===== src/rtl/impulse_pkg.sv =====
// impulse_pkg: shared widths and FSM encodings for the impulse
// generator and its feeder.
package impulse_pkg;

    localparam int BW = 8;

    typedef logic [BW-1:0] byte_t;

    typedef enum logic {
        I_WAIT = 1'b0,
        I_ACK  = 1'b1
    } in_state_e;

    typedef enum logic [1:0] {
        O_IDLE = 2'd0,
        O_LOAD = 2'd1,
        O_DAV  = 2'd2
    } out_state_e;

endpackage


===== src/rtl/impulse_feeder_if.sv =====
// impulse_feeder_if: source-side and generator-side /dav-rfd
// handshakes of the feeder; master is the feeder itself.
interface impulse_feeder_if;
    import impulse_pkg::*;

    byte_t data_in;
    logic  dav_in_;
    logic  rfd_in;
    byte_t numero;
    logic  dav_;
    logic  rfd;

    modport master (
        input  data_in, dav_in_, rfd,
        output rfd_in, numero, dav_
    );

    modport slave (
        output data_in, dav_in_, rfd,
        input  rfd_in, numero, dav_
    );

endinterface


===== src/rtl/impulse_feeder_fifo.sv =====
// byte_fifo: small power-of-two byte FIFO with registered flags;
// full_nxt_o exposes the post-edge full flag to the producer FSM.
module byte_fifo
    import impulse_pkg::*;
#(
    parameter int DEPTH = 4,
    parameter int AW    = 2
) (
    input  logic  clock,
    input  logic  reset_,
    input  logic  push_i,
    input  logic  pop_i,
    input  byte_t din_i,
    output byte_t head_o,
    output logic  full_o,
    output logic  empty_o,
    output logic  full_nxt_o
);

    localparam logic [AW:0]   FULL_CNT = (AW + 1)'(DEPTH);
    localparam logic [AW:0]   CNT_ONE  = (AW + 1)'(1);
    localparam logic [AW-1:0] PTR_ONE  = AW'(1);

    byte_t         mem_q [DEPTH];
    logic [AW-1:0] wr_ptr_q, wr_ptr_d;
    logic [AW-1:0] rd_ptr_q, rd_ptr_d;
    logic [AW:0]   cnt_q, cnt_d;
    logic          full_q, full_d;
    logic          empty_q, empty_d;
    logic          do_push, do_pop;

    // Guards live here so no caller can over- or under-run the buffer.
    assign do_push = push_i && !full_q;
    assign do_pop  = pop_i && !empty_q;

    always_comb begin
        wr_ptr_d = wr_ptr_q;
        rd_ptr_d = rd_ptr_q;
        cnt_d    = cnt_q;
        if (do_push) wr_ptr_d = wr_ptr_q + PTR_ONE;
        if (do_pop)  rd_ptr_d = rd_ptr_q + PTR_ONE;
        if (do_push && !do_pop)      cnt_d = cnt_q + CNT_ONE;
        else if (do_pop && !do_push) cnt_d = cnt_q - CNT_ONE;
        full_d  = (cnt_d == FULL_CNT);
        empty_d = (cnt_d == '0);
    end

    always_ff @(posedge clock or negedge reset_) begin
        if (!reset_) begin
            wr_ptr_q <= '0;
            rd_ptr_q <= '0;
            cnt_q    <= '0;
            full_q   <= 1'b0;
            empty_q  <= 1'b1;
        end else begin
            wr_ptr_q <= wr_ptr_d;
            rd_ptr_q <= rd_ptr_d;
            cnt_q    <= cnt_d;
            full_q   <= full_d;
            empty_q  <= empty_d;
        end
    end

    always_ff @(posedge clock) begin
        if (do_push) mem_q[wr_ptr_q] <= din_i;
    end

    assign head_o     = mem_q[rd_ptr_q];
    assign full_o     = full_q;
    assign empty_o    = empty_q;
    assign full_nxt_o = full_d;

endmodule


===== src/rtl/impulse_feeder.sv =====
// impulse_feeder: buffers pulse lengths between a bursty source and the
// generator. IMPULSE_FEEDER_DROP_ZERO_EN: accept but discard zero lengths.
module impulse_feeder
    import impulse_pkg::*;
#(
    parameter int DEPTH = 4,
    parameter int AW    = 2
) (
    input  logic              clock,
    input  logic              reset_,
    impulse_feeder_if.master  bus,
    output logic              empty,
    output logic              full
);

    in_state_e  in_q, in_d;
    out_state_e out_q, out_d;

    logic  rfd_in_q, rfd_in_d;
    logic  dav_q, dav_d;
    byte_t numero_q, numero_d;

    logic  accept, push, pop;
    logic  f_full, f_empty, f_full_nxt;
    byte_t head;

    assign accept = (in_q == I_WAIT) && !bus.dav_in_ && !f_full;
    assign pop    = (out_q == O_IDLE) && !f_empty && bus.rfd;

`ifdef IMPULSE_FEEDER_DROP_ZERO_EN
    assign push = accept && (bus.data_in != '0);
`else
    assign push = accept;
`endif

    byte_fifo #(
        .DEPTH (DEPTH),
        .AW    (AW)
    ) u_fifo (
        .clock      (clock),
        .reset_     (reset_),
        .push_i     (push),
        .pop_i      (pop),
        .din_i      (bus.data_in),
        .head_o     (head),
        .full_o     (f_full),
        .empty_o    (f_empty),
        .full_nxt_o (f_full_nxt)
    );

    always_ff @(posedge clock or negedge reset_) begin
        if (!reset_) begin
            in_q  <= I_WAIT;
            out_q <= O_IDLE;
        end else begin
            in_q  <= in_d;
            out_q <= out_d;
        end
    end

    always_comb begin
        in_d = in_q;
        unique case (in_q)
            I_WAIT: if (accept) in_d = I_ACK;
            I_ACK:  if (bus.dav_in_) in_d = I_WAIT;
            default: in_d = I_WAIT;
        endcase
        out_d = out_q;
        unique case (out_q)
            O_IDLE: if (pop) out_d = O_LOAD;
            O_LOAD: out_d = O_DAV;
            O_DAV:  if (!bus.rfd) out_d = O_IDLE;
            default: out_d = O_IDLE;
        endcase
    end

    // rfd_in tracks the post-edge full flag so it rises with the freeing pop.
    always_comb begin
        rfd_in_d = 1'b0;
        dav_d    = dav_q;
        numero_d = numero_q;
        unique case (in_q)
            I_WAIT: rfd_in_d = !accept && !f_full_nxt;
            I_ACK:  rfd_in_d = bus.dav_in_ && !f_full_nxt;
            default: rfd_in_d = 1'b0;
        endcase
        unique case (out_q)
            O_IDLE: begin
                dav_d = 1'b1;
                if (pop) numero_d = head;
            end
            O_LOAD: dav_d = 1'b0;
            O_DAV:  if (!bus.rfd) dav_d = 1'b1;
            default: dav_d = 1'b1;
        endcase
    end

    always_ff @(posedge clock or negedge reset_) begin
        if (!reset_) begin
            rfd_in_q <= 1'b1;
            dav_q    <= 1'b1;
            numero_q <= '0;
        end else begin
            rfd_in_q <= rfd_in_d;
            dav_q    <= dav_d;
            numero_q <= numero_d;
        end
    end

    assign bus.rfd_in = rfd_in_q;
    assign bus.dav_   = dav_q;
    assign bus.numero = numero_q;
    assign empty      = f_empty;
    assign full       = f_full;

endmodule


===== src/flat_wrapper.sv =====
// flat-port wrapper written by rule: the top's interface ports become plain ports
module impulse_feeder_flat import impulse_pkg::*;
#(
    parameter int DEPTH = 4,
    parameter int AW    = 2
)
  (clock, reset_, empty, full, bus_data_in, bus_dav_in_, bus_rfd, bus_rfd_in, bus_numero, bus_dav_);
  impulse_feeder_if bus_i ();
  input  logic clock;
  input  logic reset_;
  output logic empty;
  output logic full;
  input wire logic [$bits(bus_i.data_in)-1:0] bus_data_in;
  input wire logic [$bits(bus_i.dav_in_)-1:0] bus_dav_in_;
  input wire logic [$bits(bus_i.rfd)-1:0] bus_rfd;
  output wire logic [$bits(bus_i.rfd_in)-1:0] bus_rfd_in;
  output wire logic [$bits(bus_i.numero)-1:0] bus_numero;
  output wire logic [$bits(bus_i.dav_)-1:0] bus_dav_;
  assign bus_i.data_in = bus_data_in;
  assign bus_i.dav_in_ = bus_dav_in_;
  assign bus_i.rfd = bus_rfd;
  assign bus_rfd_in = bus_i.rfd_in;
  assign bus_numero = bus_i.numero;
  assign bus_dav_ = bus_i.dav_;
  impulse_feeder #(.DEPTH(DEPTH), .AW(AW)) u_core (.clock(clock), .reset_(reset_), .bus(bus_i), .empty(empty), .full(full));
endmodule

===== config.mk =====
export PLATFORM = ihp-sg13g2
export DESIGN_NAME = impulse_feeder_flat
export DESIGN_NICKNAME = d
export VERILOG_FILES = /design/src/rtl/impulse_pkg.sv /design/src/rtl/impulse_feeder_if.sv /design/src/rtl/impulse_feeder_fifo.sv /design/src/rtl/impulse_feeder.sv /design/src/flat_wrapper.sv
export SDC_FILE = /design/constraint.sdc
export NUM_CORES = 1
export LEC_CHECK = 0
export BUFFER_PORTS_ARGS = -buffer_cell sg13g2_buf_4
export CAP_MARGIN = 25
export CORE_MARGIN = 35
export CORE_UTILIZATION = 23
export DETAILED_ROUTE_END_ITERATION = 12
export PLACE_DENSITY = 0.42
export SYNTH_ARGS = -nofsm -noshare
export SYNTH_HDL_FRONTEND = slang
export SYNTH_SLANG_ARGS = --single-unit

===== constraint.sdc =====
create_clock -name clock -period 1 [get_ports clock]
set_input_delay 0.1 -clock clock [delete_from_list [all_inputs] [get_ports clock]]
set_output_delay 0.1 -clock clock [all_outputs]
set_load 0.02 [all_outputs]

==> flow_metrics.tcl, run 1 <==
set metrics [dict create \
    syn_inst 155 \
    cts_buffer_depth 2 \
    fin_crit_sh 0.992 \
    crit_arrival_ns 1.11 \
    clkPwrFrac 0.101 \
    synthMuxAreaShare 0.248 \
    grt-busiest-layer "Metal2" \
    synth.most_common_cell "dfrbpq_1" \
    clkLatencyLatePin_ns 0.24 \
    sw_frac_of_total 0.216 \
    final_area_um2 5190 \
    grt.total_usage 0.0236 \
    synth-simple-area-share 0.0576 \
    grt_max_degree 9 \
    die-area_um2 42200 \
    yosys_register_bits 54 \
    synthXorXnorAreaFrac 0.0275 \
    p_seq_frac 0.601 \
    yosys.area.top_type "dfrbpq_1" \
    gr-usage-metal2 0.0538 \
    slew_viol_final 0 \
    p_int_uw 6250 \
    cpMaxStageDelayCell "dfrbpq_2" \
    wl_per_cell_um 29.2 \
    boundaryPins 24 \
    dr_total_vias 1340 \
    crit_family "simple AND/OR/NAND/NOR gates" \
    ys_top_cells_by_area "dfrbpq_1 (63%), mux2_1 (18%), mux4_1 (7.2%)" \
    cts_made_buffers 9 \
    synth_ff_type "dfrbpq_1" \
    synth-seq-area-share 0.627 \
    syn_to_final_growth_pct 22.9 \
    num_antenna_cells 0 \
    startpoint_type "flip-flop" \
    synth_comb_area_leader "multiplexers" \
    well_tap_count 0 \
    finalSetupViolCount 0 \
    drv_fanout 0 \
    max_slew_margin 0.919 \
    switchingPower_uw 1720 \
    rsz0062_at_grt "true" \
    min_to "u_core.u_fifo.mem_q[0][7]" \
    whs_path_depth 2 \
    grt.overflow.total 0 \
    grt_pass1_vias 1537 \
    path_cells "nor3_2 > buf_1 > nand3_1 > buf_4 > mux2_1" \
    end_kind "flip-flop" \
    reg2reg_depth 5 \
    hold_buffers 0 \
    crit_cells 5 \
    worstHoldStart "bus_data_in[7]" \
    fp-row-count 35 \
    use_metal3 0.0416 \
    port_buffers 23 \
    worstPathRequired_ns 1.11 \
    start_util 0.236 \
    grtUsagemetal4 0 \
    synth.distinct_cells 24 \
    cts_tree "done" \
    yosysWarnings 1 \
    die_x_um 205 \
    power_frac_comb 0.299 \
    core_area_um2 17900 \
    grt_pass1_wl_mm 10.6 \
    drive_gt1_frac 0.233 \
    path_buf_inv 2 \
    synth_commonest_cells "dfrbpq_1 (54), mux2_1 (41), mux4_1 (8), xnor2_1 (8), inv_1 (6)" \
    r2r-end "u_core.u_fifo.mem_q[3][2]" \
    fin_nets 252 \
    rrSetupSlack_ns 0.008 \
    path_max_fanout 4 \
    die_y_um 205 \
    period_needed_ns 0.992 \
    cts_sinks 54 \
    slowest_delay_ns 0.20 \
    clock.fmax_mhz 1010 \
    crit_type "flip-flop to flip-flop" \
    skew_ns 0.00633 \
    htree_levels 3 \
    clock_tree.root_cell "buf_4" \
    synth-compound-area-share 0.0133 \
    max-vdd-ir-drop_uv 14200 \
    p_per_area_nw_per_um2 1540 \
    fin_util 0.290 \
    startpoint "u_core.u_fifo.full_o" \
    first_iter_violations 26 \
    clkTransAtPathRegs_ns 0.05 \
    worst_pin_slew_ns 0.202 \
    hpwl_mm 5.22 \
    wirelength_mm 7.02 \
    min_path_type "primary input to flip-flop" \
    via_per_inst 5.58 \
    drc_errors 0 \
    finalHoldViolCount 0 \
    dr.pass1.iters 3 \
    maxCapViolCount 0 \
    ant_nets 0 \
    syn_area_um2 4220 \
    gp_congestion 0.467 \
    power_leakage_uw 0.826 \
    avgSynthCellArea_um2 27.2 \
    place_area_um2 4950 \
    yosysTopAreaCellShare 0.627 \
    r2r-start "u_core.u_fifo.full_o" \
    status "completed" \
    antenna_found_initial 0 \
]
## power by group through the flow
stage | clock network, µW | logic, µW | registers, µW
after global routing | 922 | 2590 | 4890
after CTS | 840 | 2340 | 4810
after global placement | 0 | 2330 | 4860
after detailed placement | 0 | 2340 | 4840
after floorplan | 0 | 1560 | 4780
final | 803 | 2380 | 4790
## worst max-delay path by stage
stage / slack [ns] / to
6_report: 0.008 / u_core.u_fifo.mem_q[3][2]
5_1_grt: -0.09 / u_core.u_fifo.mem_q[3][1]
4_1_cts: 0.003 / u_core.bus.rfd_in
3_5_place_dp: -0.03 / u_core.bus.rfd_in
3_3_place_gp: 0.002 / u_core.bus.rfd_in
2_1_floorplan: 0.0009 / u_core.u_fifo.mem_q[0][0]
## kinds of logic after synthesis
logic type | count (synthesis)
mux | 49
xor+xnor | 8
compound gates | 5
buf+inv | 14
flops | 54
simple gates | 24
other cells | 1
## state kept, by name (all words and copies together), names as in the netlist
name,count
u_core.out_q,2
u_core.u_fifo.cnt_q,3
u_core.bus.rfd_in,1
u_core.bus.dav_,1
u_core.u_fifo.rd_ptr_q,2
u_core.u_fifo.mem_q,32
u_core.u_fifo.full_o,1
u_core.u_fifo.wr_ptr_q,2
u_core.in_q,1
u_core.u_fifo.empty_o,1
u_core.bus.numero,8
## cell type report
class	count	area (µm²)
clock buffers	9	131
clock inverters	2	10.9
fillers	1173	12700
inverters	7	39.9
multi-input cells	86	1470
flip-flops and latches	54	2650
tie cells	32	232
repair buffers	50	659
## placed cells by master, fill, tap and decap left out
master    count
a22oi_1       2
mux4_1        8
buf_8         4
mux2_1       41
buf_1         9
nor4_1        1
nor3_2        2
inv_1         8
nand2_1       4
a21o_1        2
o21ai_1       1
tiehi        32
dfrbpq_1     53
nor2b_2       1
xnor2_1       8
dfrbpq_2      1
nand2b_1      1
buf_4        39
nand3b_1      3
or3_1         1
nor2_2        1
inv_2         1
nor2_1        2
nand4_1       2
buf_2         7
nand3_1       3
or2_1         1
nor3_1        2
## routing by layer
layer / wire, µm / vias up
Metal1: - / 739
Metal4: 15 / 0
Metal3: 3470 / 2
Metal2: 3530 / 599
Metal5: 0 / -
## through the flow
step	std cells	TNS [ns]	worst slack, ns	power (µW)	hold slack, ns
final	240	0	0.00797	7970	0.0650
after global routing	240	-1.99	-0.0889	8400	0.0282
after CTS	235	0	0.00251	7990	0.0513
after detailed placement	224	-0.0356	-0.0263	7180	0.303
after global placement	224	0	0.00239	7190	0.302
after floorplan	186	0	0.000941	6340	0.197
## repair_timing
| item | in CTS | in global routing |
|---|---|---|
| gates resized for setup | 0 | 10 |
| setup buffers | 0 | 5 |
| pin swaps | 1 | 7 |
| hold endpoints to repair | 0 | 0 |
| setup endpoints to repair | 1 | 34 |
Power figures use the tool's default switching activity.
==> run 2, diff against run 1 <==
Settings changed: CORE_UTILIZATION 23 to 52, PLACE_DENSITY 0.42 to 0.79.
==> run 2 against run 1 <==
Critical path depth is the same. Register-to-register slack gained 0.02 ns. Utilization grew 36 points. First-iteration DRC count grew 110%. Maximum frequency grew 1.8%. Sequential power grew 0.8%. Global-route usage grew 1.2 points. Clock skew shrank 0.0017 ns. Via count is the same. Final area shrank 2.2%. Critical path type unchanged. Largest cell class unchanged. Largest power group unchanged. Highest routed layer unchanged.
==> flow_metrics.tcl, run 2 (same netlist as run 1, synthesis figures left out) <==
set metrics [dict create \
    clock.fmax_mhz 1030 \
    htree_levels 3 \
    power_leakage_uw 0.204 \
    clock_tree.root_cell "buf_4" \
    antenna_found_initial 0 \
    dr.pass1.iters 4 \
    wl_per_cell_um 27.8 \
    startpoint_type "flip-flop" \
    cts_buffer_depth 2 \
    final_area_um2 5070 \
    via_per_inst 5.75 \
    end_kind "flip-flop" \
    layout_commonest_cell "dfrbpq_1" \
    dr_total_vias 1340 \
    grt_max_degree 9 \
    top_register "u_core.u_fifo.mem_q" \
    fill_cells 362 \
    port_buffers 23 \
    r2r-end "u_core.u_fifo.cnt_q[0]" \
    r2r-start "u_core.u_fifo.full_o" \
    whs_path_depth 2 \
    finalPower_uw 7880 \
    finalSetupViolCount 0 \
    die_y_um 160 \
    crit_type "flip-flop to flip-flop" \
    status "completed" \
    clkLatencyLatePin_ns 0.23 \
    min_path_type "primary input to flip-flop" \
    drc_errors 0 \
    place_area_um2 4870 \
    layout_common_cells "dfrbpq_1 (53), mux2_1 (41), buf_4 (33)" \
    period_needed_ns 0.975 \
    grt_pass1_vias 1518 \
    wirelength_mm 6.48 \
    p_per_area_nw_per_um2 1550 \
    ant_nets 0 \
    grt.overflow.total 0 \
    num_antenna_cells 0 \
    placed_cells 218 \
    finalSetupTns_ns 0 \
    start_util 0.541 \
    path_max_fanout 4 \
    skew_ns 0.00464 \
    first_iter_violations 55 \
    maxCapViolCount 0 \
    grt.total_usage 0.0354 \
    worst_pin_slew_ns 0.224 \
    largest_reg_flops 32 \
    cts_made_buffers 9 \
    cts_sinks 54 \
    fin_nets 245 \
    reg2reg_depth 5 \
    cp-endpoint "u_core.u_fifo.cnt_q[0]" \
    rrSetupSlack_ns 0.03 \
    crit_arrival_ns 1.08 \
    drive_gt1_frac 0.219 \
    boundaryPins 24 \
    finalNonFillerCells 233 \
    hold_buffers 0 \
    worstPathRequired_ns 1.11 \
    die_x_um 160 \
    hpwl_mm 5.15 \
    gp_congestion 0.503 \
    slew_viol_final 0 \
    startpoint "u_core.u_fifo.full_o" \
    cts_tree "done" \
    fp-row-count 23 \
    grt_pass1_wl_mm 10.1 \
    max_slew_margin 0.910 \
    finalHoldViolCount 0 \
    rsz0062_at_grt "true" \
    core_area_um2 7800 \
    max-vdd-ir-drop_uv 11500 \
    syn_to_final_growth_pct 20.2 \
    die-area_um2 25600 \
    fin_crit_sh 0.975 \
    drv_fanout 0 \
    whs_ns 0.0660 \
    clkTransAtPathRegs_ns 0.05 \
    well_tap_count 0 \
]
run 2: where the power goes:
group          internal, µW  switching, µW
combinational          1450            829
sequential             4380            446
clock                   338            431
total                  6170           1710
run 2: layout make-up:
cell class	count	area, µm²	area share
repair buffers	43	533	0.105
inverters	7	39.9	0.00787
tie cells	32	232	0.0458
clock inverters	2	10.9	0.00215
flip-flops and latches	54	2650	0.522
clock buffers	9	131	0.0258
multi-input cells	86	1480	0.291
run 2: worst max-delay path, stage by stage (launching register included):
cell and delay, ns:
dfrbpq_2 0.21, nor3_2 0.17, buf_2 0.14, xnor2_1 0.13, buf_1 0.12, xnor2_1 0.08
run 2: worst min-delay path by stage:
stage                          from                   endpoint  slack [ns]
floorplan                    reset_            u_core.bus.dav_        0.20
global placement    u_core.bus.dav_            u_core.bus.dav_        0.30
detailed placement  u_core.out_q[1]            u_core.out_q[1]        0.30
CTS                  bus_data_in[2]  u_core.u_fifo.mem_q[3][2]        0.06
global route         bus_data_in[2]  u_core.u_fifo.mem_q[3][2]        0.05
finish               bus_data_in[5]  u_core.u_fifo.mem_q[3][5]        0.07
run 2: routing by layer:
layer / global-route usage / part of all wire / routed length (µm)
Metal2: 0.0963 / 0.59 / 3850
Metal3: 0.0502 / 0.40 / 2580
Metal4: 0 / 0.0071 / 46
Metal5: 0 / 0 / 0
run 2: through the flow:
| stage | utilization | worst slack (ns) |
|---|---|---|
| floorplan | - | 0.000941 |
| finish | 0.650 | 0.0253 |
| detailed placement | 0.625 | -0.0392 |
| global route | 0.650 | -0.0330 |
| CTS | 0.645 | 0.00330 |
| global placement | 0.625 | 0.0359 |
run 2: timing repair:
| action | CTS | global route |
|---|---|---|
| resized for setup | 2 | 7 |
| setup buffers | 1 | 3 |
| pin swaps | 3 | 8 |
| cloned | 0 | 0 |
| setup endpoints to repair | 4 | 28 |
==> run 3, diff against run 2 <==
Settings changed: PLACE_DENSITY 0.79 to 0.74, SKIP_LAST_GASP from default to 1.
==> run 3 against run 2 <==
The run now ends with setup timing unresolved. Setup slack lost 0.029 ns. Wire length grew 4.6%. Combinational power is essentially flat. Clock skew is essentially flat. Utilization shrank 0.070 points. Largest power group unchanged. First-iteration DRC count grew 16%. Final area shrank 0.11%. Flip-flop and latch count is the same. Final cell count shrank 0.43%. Critical endpoint is now u_core.u_fifo.mem_q[3][3]. Global-route usage grew 0.19 points. Hold slack lost 0.0030 ns. Critical path type unchanged.
==> flow_metrics.tcl, run 3 (same netlist as run 1, synthesis figures left out) <==
set metrics [dict create \
    status "complete, but fails checks" \
    violations "setup timing" \
    hold_buffers 0 \
    rrSetupSlack_ns -0.004 \
    setup_ws_ns -0.00388 \
    fp-row-count 23 \
    finalSetupViolCount 2 \
    top_register "u_core.u_fifo.mem_q" \
    grt_max_degree 9 \
    hpwl_mm 5.19 \
    skew_ns 0.00464 \
    startpoint_type "flip-flop" \
    clkTransAtPathRegs_ns 0.05 \
    wl_per_cell_um 29.2 \
    path_max_fanout 8 \
    crit_type "flip-flop to flip-flop" \
    worst_pin_slew_ns 0.223 \
    clock.fmax_mhz 996 \
    boundaryPins 24 \
    port_buffers 23 \
    grt.total_usage 0.0373 \
    cts_tree "done" \
    die-area_um2 25600 \
    cpMaxStageDelayCell "dfrbpq_2" \
    period_needed_ns 1.00 \
    power_leakage_uw 0.210 \
    largest_reg_flops 32 \
    place_area_um2 4880 \
    maxCapViolCount 0 \
    drc_errors 0 \
    pre_cts_slack_ns -0.0230 \
    max-vdd-ir-drop_uv 31800 \
    clkLatencyLatePin_ns 0.23 \
    fin_crit_sh 1.00 \
    num_antenna_cells 0 \
    rsz0062_at_grt "true" \
    p_per_area_nw_per_um2 1550 \
    slew_viol_final 0 \
    clock_tree.root_cell "buf_4" \
    die_y_um 160 \
    dr_total_vias 1366 \
    core_area_um2 7800 \
    grt_pass1_wl_mm 10.6 \
    well_tap_count 0 \
    start_util 0.541 \
    worstPathRequired_ns 1.11 \
    drv_fanout 0 \
    grt_pass1_vias 1495 \
    min_path_type "primary input to flip-flop" \
    drive_gt1_frac 0.216 \
    first_iter_violations 64 \
    cts_buffer_depth 2 \
    path_cells "nor3_2 > buf_1 > nand3_1 > buf_2 > mux2_1" \
    layout_commonest_cell "dfrbpq_1" \
    end_kind "flip-flop" \
    via_per_inst 5.89 \
    gp_congestion 0.497 \
    grt.overflow.total 0 \
    cts_made_buffers 9 \
    wirelength_mm 6.77 \
    dr.pass1.iters 4 \
    layout_common_cells "dfrbpq_1 (52), mux2_1 (41), buf_4 (35)" \
    die_x_um 160 \
    syn_to_final_growth_pct 20.0 \
    crit_arrival_ns 1.12 \
    finalHoldViolCount 0 \
    cts_sinks 54 \
    max_slew_margin 0.911 \
    placed_cells 218 \
    slowest_delay_ns 0.20 \
    final_area_um2 5070 \
    finalPower_uw 7870 \
    finalNonFillerCells 232 \
    fin_util 0.649 \
    antenna_found_initial 0 \
    htree_levels 3 \
    ant_nets 0 \
    fin_nets 244 \
]
[run 3: layout make-up]
class	instances	area, µm²
fillers	341	2740
tie cells	32	232
inverters	7	39.9
multi-input cells	86	1490
clock buffers	9	131
clock inverters	2	10.9
repair buffers	42	519
flip-flops and latches	54	2650
[run 3: what timing repair did]
| action | in CTS | in global routing |
|---|---|---|
| setup buffers | 0 | 3 |
| pin swaps | 1 | 3 |
| gates cloned | 0 | 0 |
| endpoints found under the setup margin | 3 | 13 |
| resized for setup | 1 | 4 |
[run 3: per-stage QoR]
step	hold WS (ns)	setup TNS [ns]
6_report	0.0631	-0.00398
5_1_grt	0.0385	-0.670
4_1_cts	0.0566	0
3_5_place_dp	0.294	-0.0424
3_3_place_gp	0.300	0
2_1_floorplan	0.197	0
[run 3: routing by layer]
layer / vias to the layer above / wire length, µm / GRT usage
Metal3: 10 / 2890 / 0.0585
Metal1: 732 / - / -
Metal5: - / 0 / 0
Metal2: 624 / 3860 / 0.0946
Metal4: 0 / 22 / 0
[run 3: path summary, 6_finish.rpt]
path                                            from  depth (start not counted)                        end
min in group asynchronous                     reset_                          1                u_core.in_q
hold reg to reg            u_core.u_fifo.rd_ptr_q[0]                          1  u_core.u_fifo.rd_ptr_q[0]
setup / recovery                u_core.u_fifo.full_o                          5  u_core.u_fifo.mem_q[3][3]
max in group asynchronous                     reset_                          2            u_core.out_q[0]
setup reg to reg                u_core.u_fifo.full_o                          5  u_core.u_fifo.mem_q[3][3]
hold / removal                        bus_data_in[4]                          2  u_core.u_fifo.mem_q[3][4]
[run 3: worst max-delay path, delay by kind of cell (launching register included)]
family                 cells  cell delay, ns
flip-flops                 1            0.20
buffers and inverters      2            0.28
multiplexers               1            0.17
AND/OR/NAND/NOR            2            0.23
[run 3: report_power, final]
| part | switching [µW] | internal (µW) |
|---|---|---|
| logic | 822 | 1440 |
| clock network | 431 | 338 |
| registers | 456 | 4390 |
